### config.mk
export PLATFORM = ihp-sg13g2
export DESIGN_NAME = mem_arbiter
export DESIGN_NICKNAME = d
export VERILOG_FILES = /design/src/rtl/mem_arb_pkg.sv /design/src/rtl/mem_arb_rr.sv /design/src/rtl/mem_arbiter.sv
export SDC_FILE = /design/constraint.sdc
export NUM_CORES = 1
export LEC_CHECK = 0
export CAP_MARGIN = 0
export CELL_PAD_IN_SITES_DETAIL_PLACEMENT = 1
export CELL_PAD_IN_SITES_GLOBAL_PLACEMENT = 1
export CORE_AREA = 18 18 218 221
export DETAILED_ROUTE_END_ITERATION = 10
export DIE_AREA = 0 0 236 239
export DONT_BUFFER_PORTS = 1
export GPL_ROUTABILITY_DRIVEN = 0
export GPL_TIMING_DRIVEN = 0
export HOLD_SLACK_MARGIN = 0.06
export PLACE_DENSITY_LB_ADDON = 0.1
export RECOVER_POWER = 100
export REMOVE_ABC_BUFFERS = 1
export SYNTH_ARGS = -nofsm -noshare
export SYNTH_HDL_FRONTEND = slang
export SYNTH_HIERARCHICAL = 1
export SYNTH_SLANG_ARGS = --single-unit
### constraint.sdc
create_clock -name clk -period 5.75 [get_ports clk]
set_input_delay 0.2875 -clock clk [delete_from_list [all_inputs] [get_ports clk]]
set_output_delay 0.2875 -clock clk [all_outputs]
set_load 0.01 [all_outputs]
### src/rtl/mem_arb_pkg.sv
// Shared types and constants for the block-memory arbiter: FSM states,
// grant encodings and default bus widths.
package mem_arb_pkg;

  localparam int ADDR_W_DEF = 8;
  localparam int DATA_W_DEF = 128;

  typedef enum logic [2:0] {
    IDLE    = 3'd0,
    I_RD    = 3'd1,
    D_RD    = 3'd2,
    D_WR    = 3'd3,
    RELEASE = 3'd4
  } state_e;

  localparam logic [1:0] GNT_NONE = 2'd0;
  localparam logic [1:0] GNT_IRD  = 2'd1;
  localparam logic [1:0] GNT_DRD  = 2'd2;
  localparam logic [1:0] GNT_DWR  = 2'd3;

  // Round-robin pointer encoding: which read port was served last.
  localparam logic RR_LAST_I = 1'b0;
  localparam logic RR_LAST_D = 1'b1;

endpackage

### src/rtl/mem_arb_rr.sv
// Two-requester round-robin picker; bit 0 is the I-cache read port,
// bit 1 the D-cache read port.
module mem_arb_rr
  import mem_arb_pkg::*;
(
  input  logic       clk,
  input  logic       rst,
  input  logic [1:0] req,
  input  logic       advance,
  output logic [1:0] gnt
);

  logic last_rd_q;
  logic last_rd_d;

  always_comb begin
    gnt = req;
    if (req == 2'b11) begin
      gnt = (last_rd_q == RR_LAST_D) ? 2'b01 : 2'b10;
    end
  end

  // The pointer only moves when a read is actually granted.
  always_comb begin
    last_rd_d = last_rd_q;
    if (advance && (gnt != 2'b00)) begin
      last_rd_d = gnt[1] ? RR_LAST_D : RR_LAST_I;
    end
  end

  always_ff @(posedge clk or posedge rst) begin
    if (rst) begin
      last_rd_q <= RR_LAST_D;
    end else begin
      last_rd_q <= last_rd_d;
    end
  end

endmodule

### src/rtl/mem_arbiter.sv
// Arbitrates the single block memory between I-cache refills, D-cache
// refills and D-cache writebacks; writebacks first, reads round-robin.
module mem_arbiter
  import mem_arb_pkg::*;
#(
  parameter int ADDR_W = ADDR_W_DEF,
  parameter int DATA_W = DATA_W_DEF
) (
  input  logic              clk,
  input  logic              rstn,

  input  logic              i_r_valid,
  input  logic [ADDR_W-1:0] i_r_addr,
  output logic              i_r_ready,
  output logic [DATA_W-1:0] i_r_data,

  input  logic              d_r_valid,
  input  logic [ADDR_W-1:0] d_r_addr,
  output logic              d_r_ready,
  output logic [DATA_W-1:0] d_r_data,

  input  logic              d_w_valid,
  input  logic [ADDR_W-1:0] d_w_addr,
  input  logic [DATA_W-1:0] d_w_data,
  output logic              d_w_ready,

  output logic              m_r_valid,
  output logic              m_w_valid,
  output logic [ADDR_W-1:0] m_r_addr,
  output logic [ADDR_W-1:0] m_w_addr,
  output logic [DATA_W-1:0] m_w_data,
  input  logic [DATA_W-1:0] m_r_data,
  input  logic              m_r_ready,
  input  logic              m_w_ready,

  output logic [1:0]        grant,
  output logic              busy
);

  state_e            state_q;
  logic              m_r_valid_q;
  logic              m_w_valid_q;
  logic [ADDR_W-1:0] m_r_addr_q;
  logic [ADDR_W-1:0] m_w_addr_q;
  logic [DATA_W-1:0] m_w_data_q;
  logic [1:0]        grant_q;
  logic              busy_q;

  logic [1:0]        rr_gnt;
  logic              rr_advance;

  // A pending writeback pre-empts the read pick, so the pointer must not move then.
  assign rr_advance = (state_q == IDLE) && !d_w_valid;

  mem_arb_rr u_rr (
    .clk     (clk),
    .rst     (rstn),
    .req     ({d_r_valid, i_r_valid}),
    .advance (rr_advance),
    .gnt     (rr_gnt)
  );

  always_ff @(posedge clk or posedge rstn) begin
    if (rstn) begin
      state_q     <= IDLE;
      m_r_valid_q <= 1'b0;
      m_w_valid_q <= 1'b0;
      m_r_addr_q  <= '0;
      m_w_addr_q  <= '0;
      m_w_data_q  <= '0;
      grant_q     <= GNT_NONE;
      busy_q      <= 1'b0;
    end else begin
      case (state_q)
        IDLE: begin
          if (d_w_valid) begin
            state_q     <= D_WR;
            m_w_valid_q <= 1'b1;
            m_w_addr_q  <= d_w_addr;
            m_w_data_q  <= d_w_data;
            grant_q     <= GNT_DWR;
            busy_q      <= 1'b1;
          end else if (rr_gnt[0]) begin
            state_q     <= I_RD;
            m_r_valid_q <= 1'b1;
            m_r_addr_q  <= i_r_addr;
            grant_q     <= GNT_IRD;
            busy_q      <= 1'b1;
          end else if (rr_gnt[1]) begin
            state_q     <= D_RD;
            m_r_valid_q <= 1'b1;
            m_r_addr_q  <= d_r_addr;
            grant_q     <= GNT_DRD;
            busy_q      <= 1'b1;
          end
        end
        I_RD, D_RD: begin
          if (m_r_ready) begin
            state_q     <= RELEASE;
            m_r_valid_q <= 1'b0;
            grant_q     <= GNT_NONE;
            busy_q      <= 1'b0;
          end
        end
        D_WR: begin
          if (m_w_ready) begin
            state_q     <= RELEASE;
            m_w_valid_q <= 1'b0;
            grant_q     <= GNT_NONE;
            busy_q      <= 1'b0;
          end
        end
        RELEASE: begin
          state_q <= IDLE;
        end
        default: begin
          state_q     <= IDLE;
          m_r_valid_q <= 1'b0;
          m_w_valid_q <= 1'b0;
          grant_q     <= GNT_NONE;
          busy_q      <= 1'b0;
        end
      endcase
    end
  end

  // Memory completions reach only the requester that owns the grant.
  assign i_r_ready = (state_q == I_RD) && m_r_ready;
  assign d_r_ready = (state_q == D_RD) && m_r_ready;
  assign d_w_ready = (state_q == D_WR) && m_w_ready;

  assign i_r_data  = m_r_data;
  assign d_r_data  = m_r_data;

  assign m_r_valid = m_r_valid_q;
  assign m_w_valid = m_w_valid_q;
  assign m_r_addr  = m_r_addr_q;
  assign m_w_addr  = m_w_addr_q;
  assign m_w_data  = m_w_data_q;
  assign grant     = grant_q;
  assign busy      = busy_q;

endmodule

* After elaboration in Yosys (flattened, before gate mapping) *
Index checks and enable logic that the tools add are counted.

storage, ports and cells
  bits in registers = 153
  output and inout port bits = 408
  logic and storage cells = 68

cells by class
  equal/unequal tests = 11
  multiplexer cells = 27
  bitwise operators = 4
  reductions and logical operators = 17

operators with widths
  operator                                                                  count
  8-bit two-way mux                                                         2
  3-bit two-way mux                                                         5
  2-bit two-way mux                                                         7
  3-bit case mux with 3 select lines                                        1
  3-bit AND reduction                                                       3
  1-bit two-way mux                                                         8
  2-bit inequality test (second input constant)                             4
  2-bit case mux with 4 select lines                                        1
  4-bit AND reduction                                                       2
  3-bit by 2-bit equality test with 1-bit output (second input constant)    2
  1-bit case mux with 3 select lines                                        2
  1-bit logical AND                                                         5
  4-bit by 2-bit inequality test with 1-bit output (second input constant)  1
  1-bit NOT                                                                 4
  1-bit case mux with 4 select lines                                        1
  2-bit OR reduction                                                        2
  3-bit by 1-bit equality test with 1-bit output (second input constant)    1
  3-bit equality test (second input constant)                               1
  3-bit logical NOT                                                         1
  3-bit by 1-bit inequality test with 1-bit output (second input constant)  1
  3-bit OR reduction                                                        1
  2-bit equality test (second input constant)                               1
  2-bit AND reduction                                                       1
  2-bit nonzero test                                                        1
  1-bit logical NOT                                                         1

* Depth between registers and ports, before layout *
Gate-level depths: netlist (run 1).

  word-level depth = 6
  depth in mapped cells = 7

* Modules after synthesis *
Netlist (run 1), hierarchy kept.

modules (own cells, without submodules)
  module       times used  cells an instance  area an instance (um^2)  seq. area each (um^2)
  mem_arbiter  1           646                12869.5                  7446.3
  mem_arb_rr   1           9                  114.3                    49.0

* Worst setup path after synthesis (run 1) *
OpenSTA, ideal clock, no wires.

  path type = input port to flip-flop
  from = input port i_r_valid
  to = register m_r_addr_q[4], in the netlist m_r_addr[4]
  library setup time = 0.123 ns
  data arrival time = 0.855 ns
  required time = 5.627 ns
  setup slack = 4.772 ns
  stages on the path = 6
  buffers on the path = 1
  cells stage by stage = inv_1 -> a21oi_1 -> buf_1 -> inv_1 -> a21oi_1 -> a21oi_1

on the way
  longest elaborated chain between the ends = 4
  elaborated cells on any way between the ends = 5

ends and longest elaborated chain
  item                                  RTL line           source
  start, declared                       mem_arbiter.sv:12  input logic i_r_valid,
  2-bit equality test                   mem_arb_rr.sv:18   if (req == 2'b11) begin
  2-bit two-way mux *                   mem_arb_rr.sv:18
  via rr_gnt[0]                         mem_arbiter.sv:49  logic [1:0] rr_gnt;
  2-bit nonzero test (no source line)   n/a
  3-bit AND reduction (no source line)  n/a
  end signal, assigned                  mem_arbiter.sv:86  m_r_addr_q <= i_r_addr;
  end signal, assigned                  mem_arbiter.sv:92  m_r_addr_q <= d_r_addr;
  end, declared                         mem_arbiter.sv:43  logic [ADDR_W-1:0] m_r_addr_q;

Mark *: on every way through the listed nets, which the timed path passes. The rest lies on a longest branch.
A chain may end at the register's enable or synchronous reset.

* Final worst setup path (run 1) *
  from = register state_q[2]
  to = register m_w_data_q[63], in the netlist m_w_data[63]

on the way
  longest elaborated chain between the ends = 2

ends and longest elaborated chain
  item                                  RTL line           source
  start, declared                       mem_arbiter.sv:40  state_e state_q;
  start signal, assigned                mem_arbiter.sv:65  state_q <= IDLE;
  start signal, assigned                mem_arbiter.sv:77  state_q <= D_WR;
  start signal, assigned                mem_arbiter.sv:84  state_q <= I_RD;
  3-bit logical NOT                     mem_arbiter.sv:74  case (state_q)
  2-bit AND reduction (no source line)  n/a
  end signal, assigned                  mem_arbiter.sv:80  m_w_data_q <= d_w_data;
  end, declared                         mem_arbiter.sv:45  logic [DATA_W-1:0] m_w_data_q;

No other way between the ends.

==> impl_summary.log, run 1 <==
INFO  metric first_iter_violations = around 470
INFO  metric port_buffers = 0
INFO  metric chipHeight = 239 um
INFO  metric largest_buffer_count_on_any_clock_path = 3
INFO  metric synthesis.instances = roughly 660
INFO  metric ff2ff_path_depth = 9
INFO  metric grt_overflow_total = 0
INFO  metric synthToLayoutAreaGrowth = 15.09%
INFO  metric filler_cells_inserted = 2507
INFO  metric start_util = 0.3246
INFO  metric outcome = complete, but fails checks
INFO  metric drive_above_1_share = 0.07937
INFO  metric hold_viol_final = 0
INFO  metric cp_data_required_time = ~6000 ps
INFO  metric wl_per_cell = between 100 and 150 um
INFO  metric start_kind = register
INFO  metric dpl-instance-area = roughly 11000 sq um
INFO  metric grt_pass1_wl = a little over 80000 um
INFO  metric core_region_area = about 40000 sq um
INFO  metric drv.max_cap_violation_count = 0
INFO  metric grt_start_max_net_pins = 17
INFO  metric slew-limit-headroom = 0.8319
INFO  metric drtAntennaViolNets = 0
INFO  metric timing.critical_path.cells = buf_1, nor2b_1, nand2_1, buf_1, buf_1, buf_1, buf_1, buf_1, mux2_1
INFO  metric worst_path_most_repeated_cell = buf_1
INFO  metric worstSetupEndpointType = register
INFO  metric regToRegStartpoint = state_q[2]$_DFFE_PP0P_
INFO  metric seq_area_frac_synth = 0.5773
INFO  metric netlist_top_cells_count = buf_1 (257), dfrbpq_1 (153), mux2_1 (136)
INFO  metric layout.nets = 912
INFO  metric worst_hold_slack = just under 80 ps
INFO  metric timing_worst_setup_path_type = register to register
INFO  metric first_pass_detailed_route_iteration_total = 5
INFO  metric highest_ir_drop_seen_on_vdd = approximately 2.9 mV
INFO  metric synth_top_flop_cell = dfrbpq_1
INFO  metric combined_flip_flop_and_latch_cell_area = 7495 sq um
INFO  metric clk_latency = roughly 370 ps
INFO  metric finalWorstPathRequiredPeriod = ~1900 ps
INFO  metric cts.sink_count = roughly 150
INFO  metric grt_antenna_before_repair = 0
INFO  metric cts.clk_slew.worst_paths = around 30 ps
INFO  metric well_tap_count = 0
INFO  metric yosys_register_bits = between 150 and 200
INFO  metric die_area = about 56000 sq um
INFO  metric critical_path.endpoint = m_w_data[63]$_DFFE_PP0P_
INFO  metric worst_setup_path_startpoint = state_q[2]$_DFFE_PP0P_
INFO  metric timing.critical_path.slowest_stage_cell = buf_1
INFO  metric timing.final.max_slew_violations = 0
INFO  metric worst_slew_pin_slew = 421.5 ps
INFO  metric timing.hold.worst.class = input port to register
INFO  metric num_rows = 53
INFO  metric mappedNetlistArea = roughly 13000 sq um
INFO  metric postCtsSetupBuffers = 0
INFO  metric cpPeakStageDelay = approximately 260 ps
INFO  metric vias_per_cell = 8.176
INFO  metric cts_inserted_buffers = 49
INFO  metric powerDensity = just over 300 nW/um^2
INFO  metric violations = max-fanout violations
INFO  metric synth.avg_cell_area = about 20 sq um
INFO  metric synth_top_cell_area_share = 0.5773
INFO  metric cellLeakagePower = 1.671 uW
INFO  metric area_of_the_multi_input_gates = roughly 3200 sq um
INFO  metric fmaxAchievable = 528.0 MHz
INFO  metric synth.most_common_cell = buf_1
INFO  metric synth_cell_types = 22
INFO  metric grt.total_usage = 0.1559
INFO  metric timing.rr.end = m_w_data[63]$_DFFE_PP0P_
INFO  metric final_area = about 15000 sq um
INFO  metric die_outline_width = 236 um
INFO  metric ys_top_cells_by_area = dfrbpq_1 (58%), mux2_1 (19%), buf_1 (14%), a21oi_1 (1.7%), buf_8 (1.3%)
INFO  metric setup_total_negative_slack = 0 ps
INFO  metric finalCritPeriodShare = 0.3294
INFO  metric tritoncts = done
INFO  metric ys_warn_count = 4
INFO  metric fanout_violations = 1
INFO  metric total_number_of_vias = between 5000 and 6000
INFO  metric critical_path.max_fanout = 8
INFO  metric post-route-drc-count = 0
INFO  metric cts-htree-levels = 5
INFO  metric ios = ~700
INFO  metric insertedDiodeCount = 0
INFO  metric dp_hpwl = between 60000 and 70000 um
INFO  metric reg2reg_setup_slack = 3860 ps
INFO  metric first_global_vias = around 5200
INFO  metric count_of_final_setup_violators = 0
INFO  metric rsz_0062_raised_after_global_routing = false
INFO  metric postRouteWirelength = 70130 um
INFO  metric cp_data_arrival_time = 2140 ps
INFO  metric clk_root_buffer_cell = buf_8
INFO  metric yosysTopAreaCell = dfrbpq_1
INFO  metric timing.clock.skew = 5.602 ps
report_power, final:
part | internal [uW] | switching [uW]
Combinational | 446 | 267
Clock | 828 | 387
Sequential | 2180 | 505
Total | 3450 | 1160
state kept, by name, indices dropped and copies added (netlist names):
register	count
m_w_valid	1
m_r_valid	1
m_w_data	128
state_q	3
m_r_addr	8
busy	1
u_rr/last_rd_q	1
grant	2
m_w_addr	8
routing by layer:
metal   up-vias  wire length, um  part of all wire  GRT usage
Metal5        -             5051             0.072    0.04205
Metal4      123             4888             0.070    0.03743
Metal3      270            33070              0.47     0.2610
Metal2     2776            27110              0.39     0.2832
Metal1     1982                -                 -          -
worst min path at each step:
stage	endpoint	cells past startpoint	from
after floorplan	u_rr/last_rd_q$_DFFE_PP1P_	2	u_rr/last_rd_q$_DFFE_PP1P_
after global placement	u_rr/last_rd_q$_DFFE_PP1P_	2	u_rr/last_rd_q$_DFFE_PP1P_
after detailed placement	u_rr/last_rd_q$_DFFE_PP1P_	2	u_rr/last_rd_q$_DFFE_PP1P_
after CTS	m_w_data[90]$_DFFE_PP0P_	1	d_w_data[90]
after global routing	m_r_addr[4]$_DFFE_PP0P_	2	d_r_addr[4]
final	m_r_addr[4]$_DFFE_PP0P_	2	d_r_addr[4]
what timing repair did:
action                                  in CTS  in global routing
endpoints found under the hold margin      140                 37
gates resized for setup                      0                  0
endpoints found under the setup margin       0                  0
hold buffers                               101                 37
worst max-delay path, delay by kind of cell (launching register included):
| family | cells | cell delay [ps] |
|---|---|---|
| buf+inv | 6 | 1200 |
| simple gates | 2 | 150 |
| mux | 1 | 210 |
| flops | 1 | 220 |
per-stage QoR:
step           setup slack [ps]  instances  utilization  total power [uW]
6_report                   3856        630       0.3735              4615
5_1_grt                    3615        630       0.3735              4781
4_1_cts                    3760        593       0.3588              4607
3_5_place_dp               3782        436       0.2790              3339
3_3_place_gp              456.7        379       0.2687              3701
2_1_floorplan              1917        379            -              3216
cell families (layout without fill, tap and decap cells):
logic type | count (synthesis) | count (layout) | share of synthesized area
buffers and inverters | 284 | 259 | 0.1755
AND/OR/NAND/NOR | 48 | 48 | 0.03256
AO/OA/AOI/OAI | 34 | 34 | 0.02459
multiplexers | 136 | 136 | 0.1901
flip-flops | 153 | 153 | 0.5773
final cells by class:
type                       instances  share of cell area
clock inverter                     7            0.002550
inverter                           8            0.002914
timing repair buffer             195              0.1785
multi-input combinational        218              0.2138
sequential                       153              0.5016
clock buffer                      49              0.1007
placed cells by master (no fill, tap or decap), drive strengths merged:
master,n
dfrbpq,153
dlygate4sd3,138
mux2,136
buf,106
a21oi,24
inv,15
nor2,12
and2,9
nand2,6
o21ai,6
nor3,5
nor2b,4
nand2b,4
or2,4
nand3,3
a21o,2
a22oi,2
nor4,1
No activity file was read; power rests on OpenSTA's default activity.
==> inputs of run 2 (changes only) <==
==> constraint.sdc (replaced) <==
create_clock -name clk -period 1.95 [get_ports clk]
set_input_delay 0.0975 -clock clk [delete_from_list [all_inputs] [get_ports clk]]
set_output_delay 0.0975 -clock clk [all_outputs]
set_load 0.01 [all_outputs]
==> impl_summary.log, run 2 (synthesis gave the netlist of run 1 again) <==
INFO  metric outcome = complete, but fails checks (unchanged)
INFO  metric violations = max-fanout violations (unchanged)
INFO  metric drive_above_1_share = 0.08257 (was 0.07937)
INFO  metric grt_pass1_wl = 83060 um (was 83070 um)
INFO  metric slew-limit-headroom = 0.8284 (was 0.8319)
INFO  metric dp_hpwl = 60120 um (unchanged)
INFO  metric fanout_violations = 1 (unchanged)
INFO  metric layout.cells.most_common = dlygate4sd3_1 (was dfrbpq_1)
INFO  metric wirelength_metal2 = 27180 um (was 27110 um)
INFO  metric worst_path_most_repeated_cell = dlygate4sd3_1 (was buf_1)
INFO  metric route.metal4.wl = 5255 um (was 4888 um)
INFO  metric fmaxAchievable = 577.0 MHz (was 528.0 MHz)
INFO  metric cp_data_required_time = 2200 ps (was 6000 ps)
INFO  metric rsz_0062_raised_after_global_routing = false (unchanged)
INFO  metric core_region_area = 40000 sq um (unchanged)
INFO  metric timing_worst_setup_path_type = register to register (unchanged)
INFO  metric powerDensity = 894.5 nW/um^2 (was 308.8 nW/um^2)
INFO  metric post-route-drc-count = 0 (unchanged)
INFO  metric tritoncts = done (unchanged)
INFO  metric start_kind = register (unchanged)
INFO  metric vias_per_cell = 8.083 (was 8.176)
INFO  metric postRouteWirelength = 70670 um (was 70130 um)
INFO  metric first_global_vias = 5206 (was 5207)
INFO  metric chipHeight = 239 um (unchanged)
INFO  metric clk_root_buffer_cell = buf_8 (unchanged)
INFO  metric timing.hold.worst.class = input port to register (unchanged)
INFO  metric drtAntennaViolNets = 0 (unchanged)
INFO  metric timing.final.max_slew_violations = 0 (unchanged)
INFO  metric well_tap_count = 0 (unchanged)
INFO  metric finish.cell_count_without_fillers = 654 (was 630)
INFO  metric largest_buffer_count_on_any_clock_path = 3 (unchanged)
INFO  metric maxUsedRoutingLayer = Metal5 (unchanged)
INFO  metric drv.max_cap_violation_count = 0 (unchanged)
INFO  metric postCtsSetupBuffers = 0 (unchanged)
INFO  metric cts.clk_slew.worst_paths = 30 ps (about the same)
INFO  metric port_buffers = 0 (unchanged)
INFO  metric clk_latency = 370 ps (about the same)
INFO  metric grt_overflow_total = 0 (unchanged)
INFO  metric timing.clock.skew = 5.527 ps (was 5.602 ps)
INFO  metric cpPeakStageDelay = 400 ps (was 260 ps)
INFO  metric layout.nets = 936 (was 912)
INFO  metric cp_data_arrival_time = 1980 ps (was 2140 ps)
INFO  metric num_rows = 53 (unchanged)
INFO  metric placed_cells_incl_taps = 436 (unchanged)
INFO  metric total_number_of_vias = 5286 (was 5151)
INFO  metric most-common-layout-cells = dlygate4sd3_1 (162), dfrbpq_1 (153), mux2_1 (136), buf_1 (53), buf_8 (33) (was dfrbpq_1 (153), dlygate4sd3_1 (138), mux2_1 (136), buf_1 (57), buf_8 (33))
INFO  metric cellLeakagePower = 1.654 uW (was 1.671 uW)
INFO  metric grt_start_max_net_pins = 17 (unchanged)
INFO  metric highest_ir_drop_seen_on_vdd = 8.686 mV (was 2.930 mV)
INFO  metric timing.critical_path.cells = buf_1, nor4_1, a21oi_1, dlygate4sd3_1, nor2b_1, dlygate4sd3_1 (was buf_1, nor2b_1, nand2_1, buf_1, buf_1, buf_1, buf_1, buf_1, mux2_1)
INFO  metric cts_inserted_buffers = 49 (unchanged)
INFO  metric start_util = 0.3246 (unchanged)
INFO  metric worstSetupEndpointType = register (unchanged)
INFO  metric hold_viol_final = 0 (unchanged)
INFO  metric dr_wl_metal3 = 33060 um (was 33070 um)
INFO  metric count_of_final_setup_violators = 0 (unchanged)
INFO  metric timing.critical_path.slowest_stage_cell = dlygate4sd3_1 (was buf_1)
INFO  metric flip_flop_count_of_the_largest_register_all_copies_and_words_added = 128 (unchanged)
INFO  metric grt_antenna_before_repair = 0 (unchanged)
INFO  metric wl_per_cell = 108.1 um (was 111.3 um)
INFO  metric cts-htree-levels = 5 (unchanged)
INFO  metric worst_slack = 216.8 ps (was 3856 ps)
INFO  metric die_outline_width = 236 um (unchanged)
INFO  metric finalCritPeriodShare = 0.8888 (was 0.3294)
INFO  metric cts.sink_count = 153 (unchanged)
INFO  metric first_iter_violations = 556 (was 472)
INFO  metric finalWorstPathRequiredPeriod = 1733 ps (was 1894 ps)
INFO  metric first_pass_detailed_route_iteration_total = 5 (unchanged)
INFO  metric grt.total_usage = 0.1559 (about the same)
INFO  metric ios = 695 (unchanged)
INFO  metric critical_path.max_fanout = 8 (unchanged)
INFO  metric die_area = 56400 sq um (unchanged)
INFO  metric worst_slew_pin_slew = 430.3 ps (was 421.5 ps)
INFO  metric place_ws = -18.18 ps (was 3782 ps)
INFO  metric insertedDiodeCount = 0 (unchanged)
INFO  metric synthToLayoutAreaGrowth = 18.17% (was 15.09%)
run 2: final timing paths:
kind	slack [ps]	start	to	cells past startpoint
setup / recovery	220	state_q[2]$_DFFE_PP0P_	u_rr/last_rd_q$_DFFE_PP1P_	6
hold / removal	70	d_r_valid	grant[0]$_DFFE_PP0P_	4
setup reg to reg	220	state_q[2]$_DFFE_PP0P_	u_rr/last_rd_q$_DFFE_PP1P_	6
hold reg to reg	340	busy$_DFFE_PP0P_	busy$_DFFE_PP0P_	2
max in group asynchronous	1000	rstn	m_w_addr[3]$_DFFE_PP0P_	5
min in group asynchronous	260	rstn	u_rr/last_rd_q$_DFFE_PP1P_	2
run 2: per-layer routing:
metal,track usage,vias up
Metal2,0.2830,2826
Metal1,-,2034
Metal3,0.2611,307
Metal5,0.04205,-
Metal4,0.03743,119
run 2: cell type report:
class / count / area (sq um)
Fill cell: 2488 / 24660
Sequential cell: 153 / 7495
Inverter: 8 / 43.55
Multi-Input combinational cell: 218 / 3195
Timing Repair Buffer: 219 / 3066
Clock buffer: 49 / 1504
Clock inverter: 7 / 38.10
run 2: timing repair:
| item | CTS | global route |
|---|---|---|
| setup endpoints to repair | 8 | 16 |
| cloned | 0 | 0 |
| hold buffers | 101 | 61 |
| gates resized for setup | 1 | 3 |
| endpoints found under the hold margin | 154 | 53 |
run 2: power by group:
| part | switching [uW] | total, uW | internal [uW] |
|---|---|---|---|
| clock | 1130 | 3580 | 2440 |
| sequential | 1490 | 7920 | 6430 |
| combinational | 808 | 2220 | 1420 |
run 2: per-stage QoR:
step           power [uW]  TNS, ps    util  hold slack, ps  instance area (sq um)
2_1_floorplan        9364  -396320       -           195.0                  10750
3_3_place_gp        10230  -757050  0.2687           195.3                  10750
3_5_place_dp         9845   -118.6  0.2790           195.3                  11160
4_1_cts             13590        0  0.3589          -156.4                  14360
5_1_grt             14220        0  0.3835           86.74                  15340
6_report            13720        0  0.3835           71.37                  15340
run 2: critical path: cells and delay by family (launching register included):
kind	cells	cell delay (ps)
buffers and inverters	3	960
AO/OA/AOI/OAI	1	120
AND/OR/NAND/NOR	2	330
flip-flops	1	210
==> inputs of run 3 (changes only) <==
--- a/config.mk
+++ b/config.mk
@@ -5,6 +5,7 @@
 export SDC_FILE = /design/constraint.sdc
 export NUM_CORES = 1
 export LEC_CHECK = 0
+export ABC_AREA = 1
 export CAP_MARGIN = 0
 export CELL_PAD_IN_SITES_DETAIL_PLACEMENT = 1
 export CELL_PAD_IN_SITES_GLOBAL_PLACEMENT = 1
==> impl_summary.log, run 3 <==
INFO  metric outcome = complete, but fails checks (unchanged)
INFO  metric violations = max-fanout violations (unchanged)
INFO  metric chipHeight = 239 um (unchanged)
INFO  metric first_iter_violations = 520 (was 556)
INFO  metric timing.final.max_slew_violations = 0 (unchanged)
INFO  metric ios = 695 (unchanged)
INFO  metric slew-limit-headroom = 0.8904 (was 0.8284)
INFO  metric route.metal4.wl = 5259 um (was 5255 um)
INFO  metric die_area = 56400 sq um (unchanged)
INFO  metric total_number_of_vias = 5124 (was 5286)
INFO  metric postRouteWirelength = 71450 um (was 70670 um)
INFO  metric cp_num_buf_inv = 4 (was 3)
INFO  metric clk_root_buffer_cell = buf_8 (unchanged)
INFO  metric timing_worst_setup_path_type = register to register (unchanged)
INFO  metric hold_viol_final = 0 (unchanged)
INFO  metric netlist_top_cells_count = buf_1 (257), dfrbpq_1 (153), mux2_1 (136) (unchanged)
INFO  metric grt_start_max_net_pins = 17 (unchanged)
INFO  metric seq_area_frac_synth = 0.5771 (was 0.5773)
INFO  metric count_of_final_setup_violators = 0 (unchanged)
INFO  metric filler_cells_inserted = 2511 (was 2488)
INFO  metric finalWorstPathRequiredPeriod = 1787 ps (was 1733 ps)
INFO  metric mappedNetlistArea = 12990 sq um (was 12980 sq um)
INFO  metric timing.clock.skew = 17.86 ps (was 5.527 ps)
INFO  metric synthToLayoutAreaGrowth = 17.55% (was 18.17%)
INFO  metric well_tap_count = 0 (unchanged)
INFO  metric place_ws = 82.89 ps (was -18.18 ps)
INFO  metric ys_top_cells_by_area = dfrbpq_1 (58%), mux2_1 (19%), buf_1 (14%), buf_8 (2.9%), nand2_1 (1.2%) (was dfrbpq_1 (58%), mux2_1 (19%), buf_1 (14%), a21oi_1 (1.7%), buf_8 (1.3%))
INFO  metric first_pass_detailed_route_iteration_total = 4 (was 5)
INFO  metric worst_path_most_repeated_cell = buf_1 (was dlygate4sd3_1)
INFO  metric worst_slack = 163.2 ps (was 216.8 ps)
INFO  metric grt.total_usage = 0.1584 (was 0.1559)
INFO  metric clk_latency = 380 ps (was 370 ps)
INFO  metric finalCritPeriodShare = 0.9163 (was 0.8888)
INFO  metric critical_path.max_fanout = 8 (unchanged)
INFO  metric worst_hold_slack = 62.08 ps (was 71.37 ps)
INFO  metric vias_per_cell = 7.823 (was 8.083)
INFO  metric first_global_vias = 5100 (was 5206)
INFO  metric layout.nets = 937 (was 936)
INFO  metric core_region_area = 40000 sq um (unchanged)
INFO  metric synth.most_common_cell = buf_1 (unchanged)
INFO  metric post-route-drc-count = 0 (unchanged)
INFO  metric start_util = 0.3247 (was 0.3246)
INFO  metric setup_total_negative_slack = 0 ps (unchanged)
INFO  metric cp_data_required_time = 2190 ps (was 2200 ps)
INFO  metric most-common-layout-cells = dlygate4sd3_1 (158), dfrbpq_1 (153), mux2_1 (136), buf_1 (54), buf_8 (33) (was dlygate4sd3_1 (162), dfrbpq_1 (153), mux2_1 (136), buf_1 (53), buf_8 (33))
INFO  metric yosysTopAreaCell = dfrbpq_1 (unchanged)
INFO  metric cts-htree-levels = 5 (unchanged)
INFO  metric num_rows = 53 (unchanged)
INFO  metric fanout_violations = 1 (unchanged)
INFO  metric finish.cell_count_without_fillers = 655 (was 654)
INFO  metric highest_ir_drop_seen_on_vdd = 7.987 mV (was 8.686 mV)
INFO  metric cp_data_arrival_time = 2030 ps (was 1980 ps)
INFO  metric insertedDiodeCount = 0 (unchanged)
INFO  metric synth_top_flop_cell = dfrbpq_1 (unchanged)
INFO  metric worst_slew_pin_slew = 274.8 ps (was 430.3 ps)
INFO  metric cts_inserted_buffers = 49 (unchanged)
INFO  metric grt_antenna_before_repair = 0 (unchanged)
INFO  metric cts.sink_count = 153 (unchanged)
INFO  metric grt_pass1_wl = 84000 um (was 83060 um)
INFO  metric timing.critical_path.cells = nor2_2, nand2_2, nor2_1, buf_1, buf_1, buf_1, buf_1, mux2_1 (was buf_1, nor4_1, a21oi_1, dlygate4sd3_1, nor2b_1, dlygate4sd3_1)
INFO  metric layout.cells.most_common = dlygate4sd3_1 (unchanged)
INFO  metric fmaxAchievable = 559.7 MHz (was 577.0 MHz)
INFO  metric synth_top_cell_area_share = 0.5771 (was 0.5773)
INFO  metric timing.critical_path.slowest_stage_cell = buf_1 (was dlygate4sd3_1)
INFO  metric postLayoutCoreUtil = 0.3816 (was 0.3835)
INFO  metric drive_above_1_share = 0.08550 (was 0.08257)
INFO  metric dr_wl_metal3 = 32690 um (was 33060 um)
INFO  metric cp_top_family = buffers and inverters (unchanged)
INFO  metric postCtsSetupBuffers = 0 (unchanged)
INFO  metric placed_cells_incl_taps = 441 (was 436)
INFO  metric die_outline_width = 236 um (unchanged)
INFO  metric timing.hold.worst.class = input port to register (unchanged)
INFO  metric powerDensity = 895.4 nW/um^2 (was 894.5 nW/um^2)
INFO  metric wl_per_cell = 109.1 um (was 108.1 um)
INFO  metric drv.max_cap_violation_count = 0 (unchanged)
INFO  metric worstSetupEndpointType = register (unchanged)
INFO  metric synthesis.instances = 658 (was 655)
INFO  metric largest_buffer_count_on_any_clock_path = 3 (unchanged)
INFO  metric rsz_0062_raised_after_global_routing = false (unchanged)
INFO  metric tritoncts = done (unchanged)
INFO  metric cpPeakStageDelay = 300 ps (was 400 ps)
INFO  metric flip_flop_count_of_the_largest_register_all_copies_and_words_added = 128 (unchanged)
INFO  metric drtAntennaViolNets = 0 (unchanged)
INFO  metric port_buffers = 0 (unchanged)
INFO  metric start_kind = register (unchanged)
INFO  metric grt_overflow_total = 0 (unchanged)
INFO  metric cellLeakagePower = 1.650 uW (was 1.654 uW)
INFO  metric cts.clk_slew.worst_paths = 30 ps (about the same)
INFO  metric synth_cell_types = 19 (was 22)
INFO  metric ys_warn_count = 4 (unchanged)
INFO  metric yosys_register_bits = 153 (unchanged)
INFO  metric synth.avg_cell_area = 19.74 sq um (was 19.82 sq um)
INFO  metric dp_hpwl = 61610 um (was 60120 um)
INFO  metric wirelength_metal2 = 28660 um (was 27180 um)
[run 3: cell count changes in the layout (fill, tap and decap cells not counted), sizes merged, moves of 6 or more]
| cell | previous run | this run |
|---|---|---|
| a21oi | 24 | 11 |
| and2 | 9 | 0 |
| nor2 | 12 | 19 |
| nand2 | 6 | 23 |
| o21ai | 6 | 12 |
[run 3: path summary, 6_finish.rpt]
check,slack (ps),to,start,depth (start not counted)
hold reg to reg,340,state_q[2]$_DFFE_PP0P_,state_q[2]$_DFFE_PP0P_,1
hold / removal,60,m_r_valid$_DFFE_PP0P_,m_r_ready,5
setup / recovery,160,m_w_data[0]$_DFFE_PP0P_,state_q[1]$_DFFE_PP0P_,8
min in group asynchronous,150,state_q[0]$_DFFE_PP0P_,rstn,2
max in group asynchronous,1160,m_w_data[123]$_DFFE_PP0P_,rstn,4
setup reg to reg,160,m_w_data[0]$_DFFE_PP0P_,state_q[1]$_DFFE_PP0P_,8
[run 3: repair_timing]
action                                  4_1_cts  5_1_grt
endpoints found under the hold margin       153       53
endpoints found under the setup margin        0       16
resized for setup                             0        3
hold buffers                                101       57
[run 3: through the flow]
stage | total power, uW | area, sq um
detailed placement | 9853 | 11150
CTS | 13590 | 14340
floorplan | 9118 | 10740
global route | 14180 | 15270
finish | 13670 | 15270
global placement | 10410 | 10740
[run 3: power breakdown]
part           internal (uW)  switching [uW]  total, uW
sequential              6420            1520       7940
combinational           1360             800       2160
clock                   2440            1130       3570
[run 3: layout make-up]
type                       instances  area (sq um)  area share
inverter                          12         70.76    0.004635
multi-input combinational        219          3159      0.2069
sequential                       153          7495      0.4910
timing repair buffer             215          2999      0.1965
clock buffer                      49          1504     0.09853
clock inverter                     7         38.10    0.002496
[run 3: worst reg2reg max path, delay by kind of cell, from the launching register on]
kind                   cells  stage delay [ps]
buffers and inverters      4              900
and+or+nand+nor            3              340
muxes                      1              230
DFF                        1              210
[run 3: cells by family after synthesis]
| group | Yosys count | share of synthesized area |
|---|---|---|
| compound gates | 24 | 0.01704 |
| flops | 153 | 0.5771 |
| mux | 136 | 0.1900 |
| buf+inv | 286 | 0.1788 |
| simple gates | 59 | 0.03702 |
[run 3: routing by layer]
metal | vias to the layer above | GRT usage | part of all wire
Metal3 | 262 | 0.2586 | 0.46
Metal4 | 110 | 0.03735 | 0.074
Metal1 | 2028 | - | -
Metal2 | 2724 | 0.2998 | 0.40
Metal5 | - | 0.04007 | 0.068
